--- src/rtl/spi_ctl_mc.sv ---
// SPI mode-0 slave that decodes framed commands onto NUM_CH UART channel interfaces.
// Optional: define SPI_CTL_MC_BURST_EN so one CMD byte covers every following word in a cs_n window.
module spi_ctl_mc #(
  parameter int unsigned NUM_CH   = 4,
  parameter int unsigned DATA_W   = 16,
  parameter int unsigned BAUD_W   = 16,
  parameter int unsigned BAUD_RST = 434
) (
  input  logic                       clk,
  input  logic                       rst,
  input  logic                       sck,
  input  logic                       cs_n,
  input  logic                       mosi,
  output logic                       miso,
  output logic [NUM_CH*DATA_W-1:0]   tx_fifo_data,
  input  logic [NUM_CH-1:0]          tx_fifo_full,
  output logic [NUM_CH-1:0]          tx_fifo_en,
  input  logic [NUM_CH*DATA_W-1:0]   rx_fifo_data,
  input  logic [NUM_CH-1:0]          rx_fifo_empty,
  output logic [NUM_CH-1:0]          rx_fifo_en,
  input  logic [NUM_CH*4-1:0]        state,
  output logic [NUM_CH*2-1:0]        control,
  output logic [NUM_CH*BAUD_W-1:0]   baud
);

  localparam int unsigned CntW = $clog2(DATA_W + 1);

  localparam logic [2:0] OpTx     = 3'b000;
  localparam logic [2:0] OpRx     = 3'b001;
  localparam logic [2:0] OpBaudWr = 3'b010;
  localparam logic [2:0] OpCtrlWr = 3'b011;
  localparam logic [2:0] OpStat   = 3'b100;
  localparam logic [2:0] OpBaudRd = 3'b101;

  typedef enum logic [2:0] {StIdle, StCmd, StFetch, StData, StCommit} st_e;

  function automatic logic is_read(input logic [2:0] op_in);
    return (op_in == OpRx) || (op_in == OpStat) || (op_in == OpBaudRd);
  endfunction

  logic [1:0]                sck_sync_q, cs_sync_q, mosi_sync_q;
  logic                      sck_prev_q;
  st_e                       st_q, st_d;
  logic [CntW-1:0]           cnt_q, cnt_d;
  logic                      fetch_cnt_q, fetch_cnt_d;
  logic [7:0]                cmd_q, cmd_d;
  logic [DATA_W-1:0]         din_q, din_d;
  logic [DATA_W-1:0]         dout_q, dout_d;
  logic                      pop_q, pop_d;
  logic                      miso_q, miso_d;
  logic [NUM_CH-1:0]         tx_en_q, tx_en_d;
  logic [NUM_CH-1:0]         rx_en_q, rx_en_d;
  logic [NUM_CH-1:0]         ovf_q, ovf_d;
  logic [NUM_CH-1:0]         udf_q, udf_d;
  logic [NUM_CH*DATA_W-1:0]  tx_data_q, tx_data_d;
  logic [NUM_CH*2-1:0]       ctrl_q, ctrl_d;
  logic [NUM_CH*BAUD_W-1:0]  baud_q, baud_d;
`ifdef SPI_CTL_MC_BURST_EN
  logic [DATA_W-1:0]         rd_word_q, rd_word_d;
`endif

  logic                      sck_s, cs_s, mosi_s, sck_rise, sck_fall;
  logic [7:0]                cmd_in, fcmd;
  logic [2:0]                op;
  logic [NUM_CH-1:0]         ch_oh, fch_oh;
  logic                      sel_full, f_empty;
  logic [DATA_W-1:0]         sel_rx_data, rd_word;
  logic [7:0]                sel_status;
  logic [BAUD_W-1:0]         sel_baud;
  logic                      fetch_go;
  logic [NUM_CH-1:0]         ovf_set, udf_set, flag_clr;

  assign sck_s    = sck_sync_q[1];
  assign cs_s     = cs_sync_q[1];
  assign mosi_s   = mosi_sync_q[1];
  assign sck_rise = sck_s & ~sck_prev_q;
  assign sck_fall = ~sck_s & sck_prev_q;

  // The command byte completes on the same cycle it is decoded, so look ahead at the incoming bit.
  assign cmd_in = {cmd_q[6:0], mosi_s};
  assign fcmd   = (st_q == StCmd) ? cmd_in : cmd_q;
  assign op     = cmd_q[7:5];

  // Channel decode; an out-of-range channel matches nothing and selects zeros.
  always_comb begin
    ch_oh       = '0;
    fch_oh      = '0;
    sel_full    = 1'b0;
    f_empty     = 1'b0;
    sel_rx_data = '0;
    sel_status  = '0;
    sel_baud    = '0;
    for (int c = 0; c < NUM_CH; c++) begin
      ch_oh[c]  = (cmd_q[4:0] == 5'(c));
      fch_oh[c] = (fcmd[4:0] == 5'(c));
      if (ch_oh[c]) begin
        sel_full    = tx_fifo_full[c];
        sel_rx_data = rx_fifo_data[c*DATA_W +: DATA_W];
        sel_status  = {udf_q[c], ovf_q[c], tx_fifo_full[c], rx_fifo_empty[c], state[c*4 +: 4]};
        sel_baud    = baud_q[c*BAUD_W +: BAUD_W];
      end
      if (fch_oh[c]) f_empty = rx_fifo_empty[c];
    end
  end

  always_comb begin
    st_d        = st_q;
    cnt_d       = cnt_q;
    fetch_cnt_d = fetch_cnt_q;
    cmd_d       = cmd_q;
    din_d       = din_q;
    dout_d      = dout_q;
    pop_d       = pop_q;
    miso_d      = miso_q;
    tx_en_d     = '0;
    rx_en_d     = '0;
    tx_data_d   = tx_data_q;
    ctrl_d      = ctrl_q;
    baud_d      = baud_q;
    rd_word     = '0;
    fetch_go    = 1'b0;
    ovf_set     = '0;
    udf_set     = '0;
    flag_clr    = '0;
`ifdef SPI_CTL_MC_BURST_EN
    rd_word_d   = rd_word_q;
`endif

    unique case (st_q)
      StIdle: begin
        miso_d = 1'b0;
        cnt_d  = '0;
        if (!cs_s) st_d = StCmd;
      end
      StCmd: begin
        if (sck_fall) miso_d = 1'b0;
        if (sck_rise) begin
          cmd_d = cmd_in;
          cnt_d = cnt_q + CntW'(1);
          if (cnt_q == CntW'(7)) begin
            cnt_d  = '0;
            dout_d = '0;
            if (is_read(cmd_in[7:5])) begin
              st_d        = StFetch;
              fetch_go    = 1'b1;
              fetch_cnt_d = 1'b0;
            end else begin
              st_d = StData;
            end
          end
        end
      end
      StFetch: begin
        // Cycle 0 carries the pop strobe; cycle 1 sees the popped data and loads the shifter.
        fetch_cnt_d = 1'b1;
        if (fetch_cnt_q) begin
          unique case (op)
            OpRx:     rd_word = pop_q ? sel_rx_data : '0;
            OpStat: begin
              rd_word  = DATA_W'(sel_status);
              flag_clr = ch_oh;
            end
            OpBaudRd: rd_word = DATA_W'(sel_baud);
            default:  rd_word = '0;
          endcase
          dout_d = rd_word;
          cnt_d  = '0;
          st_d   = StData;
`ifdef SPI_CTL_MC_BURST_EN
          rd_word_d = rd_word;
`endif
        end
      end
      StData: begin
        if (sck_fall) begin
          miso_d = dout_q[DATA_W-1];
          dout_d = {dout_q[DATA_W-2:0], 1'b0};
        end
        if (sck_rise) begin
          din_d = {din_q[DATA_W-2:0], mosi_s};
          cnt_d = cnt_q + CntW'(1);
          if (cnt_q == CntW'(DATA_W - 1)) begin
            cnt_d = '0;
            st_d  = StCommit;
          end
        end
      end
      StCommit: begin
        tx_en_d = (op == OpTx && !sel_full) ? ch_oh : '0;
        ovf_set = (op == OpTx && sel_full) ? ch_oh : '0;
        for (int c = 0; c < NUM_CH; c++) begin
          if (ch_oh[c]) begin
            if (op == OpTx && !sel_full) tx_data_d[c*DATA_W +: DATA_W] = din_q;
            if (op == OpBaudWr) baud_d[c*BAUD_W +: BAUD_W] = din_q[BAUD_W-1:0];
            if (op == OpCtrlWr) ctrl_d[c*2 +: 2] = din_q[1:0];
          end
        end
        cnt_d = '0;
        if (cs_s) begin
          st_d = StIdle;
        end else begin
`ifdef SPI_CTL_MC_BURST_EN
          if (op == OpRx) begin
            st_d        = StFetch;
            fetch_go    = 1'b1;
            fetch_cnt_d = 1'b0;
          end else begin
            st_d   = StData;
            dout_d = is_read(op) ? rd_word_q : '0;
          end
`else
          st_d = StCmd;
`endif
        end
      end
      default: st_d = StIdle;
    endcase

    if (fetch_go && fcmd[7:5] == OpRx) begin
      pop_d = 1'b0;
      if (fch_oh != '0 && !f_empty) begin
        rx_en_d = fch_oh;
        pop_d   = 1'b1;
      end else begin
        udf_set = fch_oh;
      end
    end

    // A completed frame still commits; anywhere else cs_n high abandons the frame.
    if (cs_s && st_q != StCommit && st_q != StIdle) begin
      st_d     = StIdle;
      cnt_d    = '0;
      miso_d   = 1'b0;
      pop_d    = 1'b0;
      rx_en_d  = '0;
      udf_set  = '0;
      flag_clr = '0;
    end

    ovf_d = (ovf_q & ~flag_clr) | ovf_set;
    udf_d = (udf_q & ~flag_clr) | udf_set;
  end

  always_ff @(posedge clk) begin
    if (rst) begin
      sck_sync_q  <= 2'b00;
      cs_sync_q   <= 2'b11;
      mosi_sync_q <= 2'b00;
      sck_prev_q  <= 1'b0;
      st_q        <= StIdle;
      cnt_q       <= '0;
      fetch_cnt_q <= 1'b0;
      cmd_q       <= '0;
      din_q       <= '0;
      dout_q      <= '0;
      pop_q       <= 1'b0;
      miso_q      <= 1'b0;
      tx_en_q     <= '0;
      rx_en_q     <= '0;
      ovf_q       <= '0;
      udf_q       <= '0;
      tx_data_q   <= '0;
      ctrl_q      <= '0;
      baud_q      <= {NUM_CH{BAUD_W'(BAUD_RST)}};
`ifdef SPI_CTL_MC_BURST_EN
      rd_word_q   <= '0;
`endif
    end else begin
      sck_sync_q  <= {sck_sync_q[0], sck};
      cs_sync_q   <= {cs_sync_q[0], cs_n};
      mosi_sync_q <= {mosi_sync_q[0], mosi};
      sck_prev_q  <= sck_s;
      st_q        <= st_d;
      cnt_q       <= cnt_d;
      fetch_cnt_q <= fetch_cnt_d;
      cmd_q       <= cmd_d;
      din_q       <= din_d;
      dout_q      <= dout_d;
      pop_q       <= pop_d;
      miso_q      <= miso_d;
      tx_en_q     <= tx_en_d;
      rx_en_q     <= rx_en_d;
      ovf_q       <= ovf_d;
      udf_q       <= udf_d;
      tx_data_q   <= tx_data_d;
      ctrl_q      <= ctrl_d;
      baud_q      <= baud_d;
`ifdef SPI_CTL_MC_BURST_EN
      rd_word_q   <= rd_word_d;
`endif
    end
  end

  assign miso         = miso_q;
  assign tx_fifo_en   = tx_en_q;
  assign rx_fifo_en   = rx_en_q;
  assign tx_fifo_data = tx_data_q;
  assign control      = ctrl_q;
  assign baud         = baud_q;

endmodule

--- config.mk ---
export PLATFORM = asap7
export DESIGN_NAME = spi_ctl_mc
export DESIGN_NICKNAME = d
export VERILOG_FILES = /design/src/rtl/spi_ctl_mc.sv
export SDC_FILE = /design/constraint.sdc
export NUM_CORES = 1
export LEC_CHECK = 0
export ABC_AREA = 1
export BUFFER_PORTS_ARGS = -buffer_cell BUFx2_ASAP7_75t_R
export CORE_MARGIN = 2.5
export CORE_UTILIZATION = 60
export CORNER = TC
export DETAILED_ROUTE_END_ITERATION = 10
export PLACE_DENSITY = 0.82
export SLEW_MARGIN = 20
export SYNTH_ARGS = -nofsm -noshare
export SYNTH_HDL_FRONTEND = slang
export SYNTH_SLANG_ARGS = --single-unit
--- constraint.sdc ---
# times in ps, capacitances in fF
create_clock -name clk -period 860 [get_ports clk]
set_input_delay 172 -clock clk [delete_from_list [all_inputs] [get_ports clk]]
set_output_delay 172 -clock clk [all_outputs]
set_load 5 [all_outputs]
==> impl_metrics.csv, run 1 <==
group,metric,value,unit
outcome,outcome,"finished clean",
clocking,clock_sinks,210,
route,post_drt_wl_per_cell,2.67,um
setup_path,crit_cells,9,
clocking,clockBufferDepth,3,
synthesis,yosysWarningCount,1,
flow_run,max_cap_viol_count,0,
setup_path,crit_chain,"INVx1 > NOR2x2 > AND2x4 > NAND2x2 > NAND2x2 > NOR3x1 > BUFx6f > NAND3x1 > AOI21x1",
sta,setup_viol,0,
sta,fin_setup_tns,0,ps
setup_path,cpLargestDelayFamily,"simple AND/OR/NAND/NOR gates",
setup_path,worst_path_max_delay_cell,"NOR3x1",
synthesis,syn_area,175,um2
grt,grt_pass1_vias,11800,
final_layout,nets,1656,
clocking,cts_tree,"done",
clocking,root_buffer,"BUFx4",
worst_hold_path,min_path_cells,1,
synthesis,synth_largest_area_cell,"DFFHQNx1",
worst_hold_path,hp-class,"reg2reg",
synthesis,seq_area_frac_synth,35.0,%
synthesis,synth_cell_types,31,
synthesis,avgSynthCellArea,0.127,um2
synthesis,synth_ff_type,"DFFHQNx1",
power_and_ir_drop,total_leakage_power,184,nW
setup_path,end_kind,"flip-flop",
synthesis,synthTopCellsByArea,"DFFHQNx1, OAI21x1, AOI21x1",
clocking,path_clk_slew,16,ps
sta,rsz0062_at_grt,"no",
synthesis,ys_ff_latch,210,
placement,place.gp.congestion,0.580,
route,routed_wl,4550,um
final_layout,areaGrowthSynthToFinish,11.5,%
route,drtIter0Drc,258,
clocking,clock_latency,98,ps
sta,fin_skew,8.62,ps
placement,dp_hpwl,3300,um
route,via_per_inst,7.76,
power_and_ir_drop,total_power,0.747,mW
grt,grt_max_degree,73,
power_and_ir_drop,vdd_drop_max,1570,uV
setup_path,reg2reg_depth,9,
synthesis,synth_cells,1379,
sta,min_period,604,ps
setup_path,max_stage_delay,88,ps
synthesis,synth.most_common_cell,"INVx1",
setup_path,crit_arrival,683,ps
sta,timing.final.crit_share,70.3,%
synthesis,synthesis.nets,1472,
grt,grt.total_usage,10.8,%
clocking,cts_made_buffers,26,
setup_path,required,938,ps
floorplanning,start_util,61.4,%
synthesis,synth_top_cells_by_count,"INVx1, DFFHQNx1, OAI21x1",
clocking,cts_setup_buffers,0,
sta,finalMaxSlewViolations,0,
clocking,cts_resized,0,
setup_path,cp_num_buf_inv,2,
clocking,cts_max_level,1,
sta,max_slew_margin,18.1,%
synthesis,synth-async-reset-ratio,0,%
route,detail_route.drc_violations,0,
floorplanning,dieArea,487,um2
route,dr.pass1.iters,4,
final_layout,drive_above_1_share,28.8,%
setup_path,start_kind,"flip-flop",
floorplanning,io_pins,238,
grt,grt_pass1_wl,6710,um
power_and_ir_drop,p_per_area,3830,nW/um2
setup_path,crit_fanout,55,
sta,tightest_slew,262,ps
sta,hold_viol,0,
clocking,postCtsHoldBufs,0,
route,num_vias,13200,
synthesis,synth_top_area_share,35.0,%
final_layout,diodes,0,
floorplanning,fp.dieH,22.1,um
setup_path,worstSetupPathType,"reg2reg",
floorplanning,die_w,22.1,um
route,ant_nets,0,
grt,grt_overflow_total,0,
floorplanning,core_area,285,um2
sta,max_freq,1650,MHz
placement,io_buffers,237,
setup_path,crit_top_cell,"NAND2x2",
floorplanning,rows,62,
[final timing paths]
kind           startpoint  slack [ps]          endpoint
max              cmd_q[0]         256  tx_fifo_data[55]
max reg2reg      cmd_q[0]         256  tx_fifo_data[55]
min          cs_sync_q[0]          47      cs_sync_q[1]
min reg2reg  cs_sync_q[0]          47      cs_sync_q[1]
[registers in the layout, indices dropped and copies added (netlist names), 2 cells and up]
register      count
cnt_q             5
udf_q             4
cmd_q             8
tx_fifo_en        4
cs_sync_q         2
sck_sync_q        2
rx_fifo_en        4
din_q            16
baud             64
st_q              3
tx_fifo_data     64
ovf_q             4
control           8
mosi_sync_q       2
dout_q           16
[metal layers]
layer,routed length [um],global-route usage [%],up-vias
M7,0,0,-
M6,0,0,0
M5,248,3.26,0
M4,621,4.26,179
M3,2130,21.7,985
M2,1540,23.4,7159
M1,-,-,4915
[layout by cell type (no fill, tap or decap), drive strengths merged]
cell type  instances
DFFHQN           210
AO221              1
AOI21            131
NOR3              11
OR2                2
AND3              17
AO21              64
OA21             109
NAND3             83
BUF              294
AOI211             6
OR4                3
AOI22             41
OR3                3
NAND2            127
OAI21            155
INV              237
NOR2              54
AND4               2
OA211             22
AND2               9
[report_power, final]
part | internal, mW | switching (mW) | leakage [nW]
sequential | 0.312 | 0.0131 | 45.9
combinational | 0.0615 | 0.128 | 130
clock | 0.129 | 0.104 | 7.98
[through the flow]
step	cell area [um2]	hold slack, ps	utilization [%]	setup WS (ps)	cells
2_1_floorplan	175	45.7	-	477	1379
3_3_place_gp	188	46.4	66.2	276	1656
3_5_place_dp	189	47.0	66.3	268	1659
4_1_cts	195	47.2	68.5	268	1705
5_1_grt	195	48.4	68.5	244	1705
6_report	195	46.9	68.5	256	1705
[layout make-up]
cell class	count	area (um2)
Tap cell	124	3.62
Multi-Input combinational cell	840	94.8
Sequential cell	210	61.2
Timing Repair Buffer	250	18.8
Fill cell	1559	89.7
Clock buffer	44	6.09
Inverter	235	10.3
Clock inverter	2	0.146
[cells by family (layout without fill, tap and decap cells)]
family	Yosys count	after routing	synth area share, %
buffers and inverters	329	531	10.8
AND/OR/NAND/NOR	311	311	20.0
flip-flops	210	210	35.0
AO/OA/AOI/OAI	529	529	34.2
No activity file was read; power rests on OpenSTA's default activity.
==> run 2: changes to the inputs <==
--- a/config.mk
+++ b/config.mk
@@ -8,10 +8,10 @@
 export ABC_AREA = 1
 export BUFFER_PORTS_ARGS = -buffer_cell BUFx2_ASAP7_75t_R
 export CORE_MARGIN = 2.5
-export CORE_UTILIZATION = 60
+export CORE_UTILIZATION = 57
 export CORNER = TC
 export DETAILED_ROUTE_END_ITERATION = 10
-export PLACE_DENSITY = 0.82
+export PLACE_DENSITY = 0.78
 export SLEW_MARGIN = 20
 export SYNTH_ARGS = -nofsm -noshare
 export SYNTH_HDL_FRONTEND = slang
==> constraint.sdc (replaced) <==
# times in ps, capacitances in fF
create_clock -name clk -period 633 [get_ports clk]
set_input_delay 126.6 -clock clk [delete_from_list [all_inputs] [get_ports clk]]
set_output_delay 126.6 -clock clk [all_outputs]
set_load 5 [all_outputs]
==> impl_metrics.csv, run 2 (same netlist as run 1, synthesis figures left out) <==
group,metric,value,unit
sta,max_freq,1900,MHz
grt,grt_pass1_vias,11900,
route,routed_wl,4630,um
grt,grt_overflow_total,0,
clocking,cts_tree,"done",
setup_path,worstSetupPathType,"reg2reg",
clocking,cts_made_buffers,26,
setup_path,crit_fanout,40,
clocking,path_clk_slew,16,ps
grt,grt_pass1_wl,6840,um
final_layout,diodes,0,
sta,timing.final.crit_share,83.3,%
final_layout,ff_latch_area,61.2,um2
final_layout,areaGrowthSynthToFinish,11.9,%
route,drtIter0Drc,293,
power_and_ir_drop,total_leakage_power,185,nW
sta,rsz0062_at_grt,"no",
final_layout,multiInputGateArea,94.8,um2
setup_path,crit_path_start,"cmd_q[0]",
grt,grt_max_degree,82,
setup_path,endpoint,"tx_fifo_data[14]",
route,m2Wirelength,1630,um
final_layout,drive_above_1_share,28.8,%
floorplanning,io_pins,238,
sta,fin_setup_tns,0,ps
final_layout,final_common_cell,"BUFx2",
setup_path,reg2reg_depth,10,
route,via_per_inst,7.59,
sta,max_slew_margin,22.4,%
route,dr.pass1.iters,4,
setup_path,required,711,ps
floorplanning,core_area,301,um2
setup_path,end_kind,"flip-flop",
final_layout,fillers,1664,
final_layout,mostFrequentLayoutCells,"BUFx2, INVx1, DFFHQNx1",
flow_run,max_cap_viol_count,0,
clocking,root_buffer,"BUFx4",
route,detail_route.drc_violations,0,
placement,dp_hpwl,3380,um
route,post_drt_wl_per_cell,2.71,um
sta,finalMaxSlewViolations,0,
setup_path,rrSetupSlack,106,ps
placement,post_dp_cell_area,189,um2
setup_path,worst_path_max_delay_cell,"INVx1",
power_and_ir_drop,total_power,1.03,mW
clocking,cts_max_level,1,
clocking,postCtsHoldBufs,0,
sta,min_period,527,ps
clocking,clock_sinks,210,
power_and_ir_drop,vdd_drop_max,1670,uV
worst_hold_path,min_path_cells,1,
final_layout,design_area,196,um2
floorplanning,fp.dieH,22.5,um
sta,tightest_slew,248,ps
grt,grt.total_usage,10.6,%
sta,hold_viol,0,
route,wl_m3,2170,um
floorplanning,start_util,58.0,%
final_layout,nets,1657,
route,ant_nets,0,
placement,io_buffers,237,
floorplanning,die_w,22.5,um
placement,place.gp.congestion,0.584,
sta,fin_skew,8.19,ps
clocking,cts_resized,0,
setup_path,reg2reg_from,"cmd_q[0]",
sta,setup_viol,0,
setup_path,worstReg2RegEnd,"tx_fifo_data[14]",
route,wl_m4,580,um
clocking,clock_latency,100,ps
setup_path,max_stage_delay,69,ps
setup_path,crit_chain,"INVx1 > NAND2x1 > NOR2x1 > NAND2x1 > NAND2x2 > NOR2x2 > NAND2x2 > BUFx10 > OAI21x1 > AOI21x1",
setup_path,crit_arrival,605,ps
clocking,cts_setup_buffers,0,
clocking,clockBufferDepth,3,
worst_hold_path,hp-class,"reg2reg",
outcome,outcome,"finished clean",
floorplanning,dieArea,507,um2
setup_path,start_kind,"flip-flop",
route,num_vias,13000,
power_and_ir_drop,p_per_area,5280,nW/um2
floorplanning,rows,64,
==> run 2: cell count changes in the layout (fill, tap and decap cells not counted), sizes merged <==
cell	previous run	this run
BUF	294	296
INV	237	235
==> run 2: report_power, final <==
part	internal, mW	switching [mW]
Sequential	0.424	0.0184
Clock	0.192	0.141
Combinational	0.0839	0.175
Total	0.700	0.335
==> run 2: how the worst min path moves through the flow <==
| stage | slack (ps) | endpoint | from |
|---|---|---|---|
| floorplan | 46 | cs_sync_q[1] | cs_sync_q[0] |
| global placement | 47 | cs_sync_q[1] | cs_sync_q[0] |
| detailed placement | 47 | cs_sync_q[1] | cs_sync_q[0] |
| CTS | 44 | cs_sync_q[1] | cs_sync_q[0] |
| global route | 40 | mosi_sync_q[0] | mosi |
| finish | 44 | cs_sync_q[1] | cs_sync_q[0] |
==> run 2: layout make-up <==
cell class              count  share of cell area, %
flip-flops and latches    210                   31.3
well taps                 128                   1.91
clock buffers              45                   3.37
inverters                 235                   5.28
multi-input cells         840                   48.4
repair buffers            251                   9.71
==> run 2: layer usage <==
metal  global-route usage, %  vias up  part of all wire (%)
M2                      23.1     7043                    35
M1                         -     4916                     -
M5                      3.20        2                   5.2
M4                      4.36      174                    13
M7                         0        -                     0
M6                         0        0                     0
M3                      21.0      844                    47
==> run 2: worst max-delay path: cells and delay by family, from the launching register on <==
kind	cells	cell delay, ps
flops	1	69
simple gates	6	237
compound gates	2	36
buf+inv	2	131
==> run 2: per-stage QoR <==
stage / setup WS, ps / instances / utilization, % / hold WS (ps)
finish: 106 / 1709 / 65.0 / 43.7
detailed placement: 134 / 1664 / 62.8 / 46.8
global route: 89.4 / 1709 / 65.0 / 39.9
CTS: 125 / 1709 / 65.0 / 44.2
floorplan: 283 / 1379 / - / 45.7
global placement: 139 / 1664 / 62.8 / 46.5
==> run 3: changes to the inputs <==
--- a/config.mk
+++ b/config.mk
@@ -5,13 +5,13 @@
 export SDC_FILE = /design/constraint.sdc
 export NUM_CORES = 1
 export LEC_CHECK = 0
-export ABC_AREA = 1
+export ABC_AREA = 0
 export BUFFER_PORTS_ARGS = -buffer_cell BUFx2_ASAP7_75t_R
 export CORE_MARGIN = 2.5
-export CORE_UTILIZATION = 57
+export CORE_UTILIZATION = 51
 export CORNER = TC
 export DETAILED_ROUTE_END_ITERATION = 10
-export PLACE_DENSITY = 0.78
+export PLACE_DENSITY = 0.74
 export SLEW_MARGIN = 20
 export SYNTH_ARGS = -nofsm -noshare
 export SYNTH_HDL_FRONTEND = slang
==> constraint.sdc (replaced) <==
# times in ps, capacitances in fF
create_clock -name clk -period 450 [get_ports clk]
set_input_delay 90 -clock clk [delete_from_list [all_inputs] [get_ports clk]]
set_output_delay 90 -clock clk [all_outputs]
set_load 5 [all_outputs]
==> impl_metrics.csv, run 3 <==
group,metric,value,unit
outcome,outcome,"finished clean",
floorplanning,start_util,51.9,%
route,detail_route.drc_violations,0,
clocking,cts_resized,0,
setup_path,required,541,ps
setup_path,start_kind,"flip-flop",
grt,grt.total_usage,9.97,%
route,via_per_inst,7.98,
sta,fin_skew,8.09,ps
final_layout,design_area,176,um2
placement,dp_cells,1483,
setup_path,crit_chain,"AND4x1 > AND2x2 > BUFx3 > NAND2x2 > OA211x2",
synthesis,synth_cells,1215,
setup_path,crit_arrival,492,ps
synthesis,synth-async-reset-ratio,0,%
synthesis,yosysWarningCount,1,
synthesis,syn_area,157,um2
final_layout,final_common_cell,"BUFx2",
final_layout,areaGrowthSynthToFinish,12.5,%
setup_path,crit_path_start,"cmd_q[1]",
sta,finalMaxSlewViolations,0,
power_and_ir_drop,switching_share,22.5,%
clocking,cts_tree,"done",
power_and_ir_drop,combinationalPowerShare,7.2,%
worst_hold_path,hp-class,"in2reg",
setup_path,cp_num_buf_inv,1,
setup_path,worst_path_max_delay_cell,"DFFHQNx1",
synthesis,avgSynthCellArea,0.129,um2
floorplanning,fp.dieH,22.5,um
placement,io_buffers,237,
sta,rsz0062_at_grt,"no",
clocking,cts_setup_buffers,0,
route,dr.pass1.iters,4,
setup_path,end_kind,"flip-flop",
sta,max_slew_margin,42.1,%
power_and_ir_drop,clkPwrFrac,42.1,%
sta,hold_viol,0,
synthesis,synth_ff_type,"DFFHQNx1",
worst_hold_path,min_from,"mosi",
power_and_ir_drop,vdd_drop_max,2170,uV
placement,place.gp.congestion,0.553,
grt,grt_pass1_wl,6440,um
placement,post_dp_cell_area,170,um2
setup_path,crit_fanout,33,
power_and_ir_drop,p_sw,0.250,mW
final_layout,fillers,1636,
route,routed_wl,4430,um
synthesis,synth.most_common_cell,"DFFHQNx1",
final_layout,mostFrequentLayoutCells,"BUFx2, DFFHQNx1, INVx1",
sta,tightest_slew,185,ps
route,ant_nets,0,
clocking,cts_made_buffers,26,
grt,grt_pass1_vias,11000,
clocking,postCtsHoldBufs,0,
floorplanning,die_w,22.5,um
sta,setup_viol,0,
setup_path,max_stage_delay,101,ps
flow_run,max_cap_viol_count,0,
clocking,clock_sinks,210,
clocking,path_clk_slew,17,ps
clocking,root_buffer,"BUFx4",
setup_path,cpLargestDelayFamily,"simple AND/OR/NAND/NOR gates",
synthesis,synth_top_area_share,39.1,%
power_and_ir_drop,total_leakage_power,175,nW
grt,grt_overflow_total,0,
setup_path,worstSetupPathType,"reg2reg",
route,post_drt_wl_per_cell,2.90,um
synthesis,synth_top_cells_by_count,"DFFHQNx1, INVx1, AO21x1",
setup_path,reg2reg_from,"cmd_q[1]",
sta,min_period,402,ps
synthesis,seq_area_frac_synth,39.1,%
grt,grt_max_degree,100,
power_and_ir_drop,p_int,0.860,mW
clocking,clock_latency,98,ps
final_layout,diodes,0,
power_and_ir_drop,p_per_area,6290,nW/um2
route,drtIter0Drc,431,
floorplanning,dieArea,508,um2
synthesis,synth_largest_area_cell,"DFFHQNx1",
final_layout,fin_cells,1527,
setup_path,rrSetupSlack,48,ps
sta,max_freq,2490,MHz
power_and_ir_drop,p_seq_share,50.7,%
floorplanning,rows,64,
final_layout,drive_above_1_share,35.0,%
clocking,cts_max_level,1,
placement,dp_hpwl,3200,um
sta,timing.final.crit_share,89.2,%
synthesis,synthesis.nets,1308,
final_layout,nets,1476,
floorplanning,core_area,302,um2
clocking,clockBufferDepth,3,
synthesis,synthTopCellsByArea,"DFFHQNx1, AOI211x1, AO21x1",
synthesis,synth_cell_types,42,
synthesis,ys_ff_latch,210,
sta,fin_setup_tns,0,ps
floorplanning,io_pins,238,
route,num_vias,12200,
## run 3: area by class of cell
type | instances | area [um2] | area share [%]
multi-input combinational | 705 | 77.5 | 43.9
sequential | 210 | 61.2 | 34.7
timing repair buffer | 255 | 19.2 | 10.9
inverter | 185 | 8.15 | 4.62
clock buffer | 44 | 6.59 | 3.74
tap | 128 | 3.73 | 2.12
## run 3: path summary, 6_finish.rpt
kind | to | cells past startpoint
hold reg to reg | cs_sync_q[1] | 1
hold / removal | mosi_sync_q[0] | 2
setup / recovery | tx_fifo_data[31] | 5
setup reg to reg | tx_fifo_data[31] | 5
## run 3: cells by family (layout without fill, tap and decap cells)
| kind of cell | after synthesis | after routing | share of synthesized area [%] |
|---|---|---|---|
| compound gates | 433 | 433 | 33.2 |
| buf+inv | 300 | 484 | 11.5 |
| simple gates | 271 | 271 | 16.1 |
| flops | 210 | 210 | 39.1 |
| xor+xnor | 1 | 1 | 0.102 |
## run 3: power by group through the flow
stage / Combinational (mW) / Sequential, mW / Clock, mW
after CTS: 0.0793 / 0.562 / 0.470
final: 0.0799 / 0.562 / 0.468
after global placement: 0.0788 / 0.580 / 0
after floorplan: 0.0644 / 0.578 / 0
after global routing: 0.0829 / 0.561 / 0.488
after detailed placement: 0.0790 / 0.580 / 0
## run 3: through the flow
step | power, mW | utilization, % | hold WS [ps] | worst slack (ps)
2_1_floorplan | 0.642 | - | 45.7 | 150
3_3_place_gp | 0.659 | 56.2 | 46.8 | 68.5
3_5_place_dp | 0.659 | 56.2 | 46.6 | 58.7
4_1_cts | 1.11 | 58.3 | 9.13 | 54.5
5_1_grt | 1.13 | 58.3 | 6.32 | 41.3
6_report | 1.11 | 58.3 | 11.8 | 48.5
## run 3: layer usage
layer / GRT usage, % / vias up / wire length (um)
M7: 0 / - / 0
M6: 0 / 0 / 0
M5: 2.89 / 0 / 222
M4: 4.56 / 188 / 617
M3: 19.9 / 912 / 2090
M2: 21.1 / 6468 / 1500
M1: - / 4620 / -
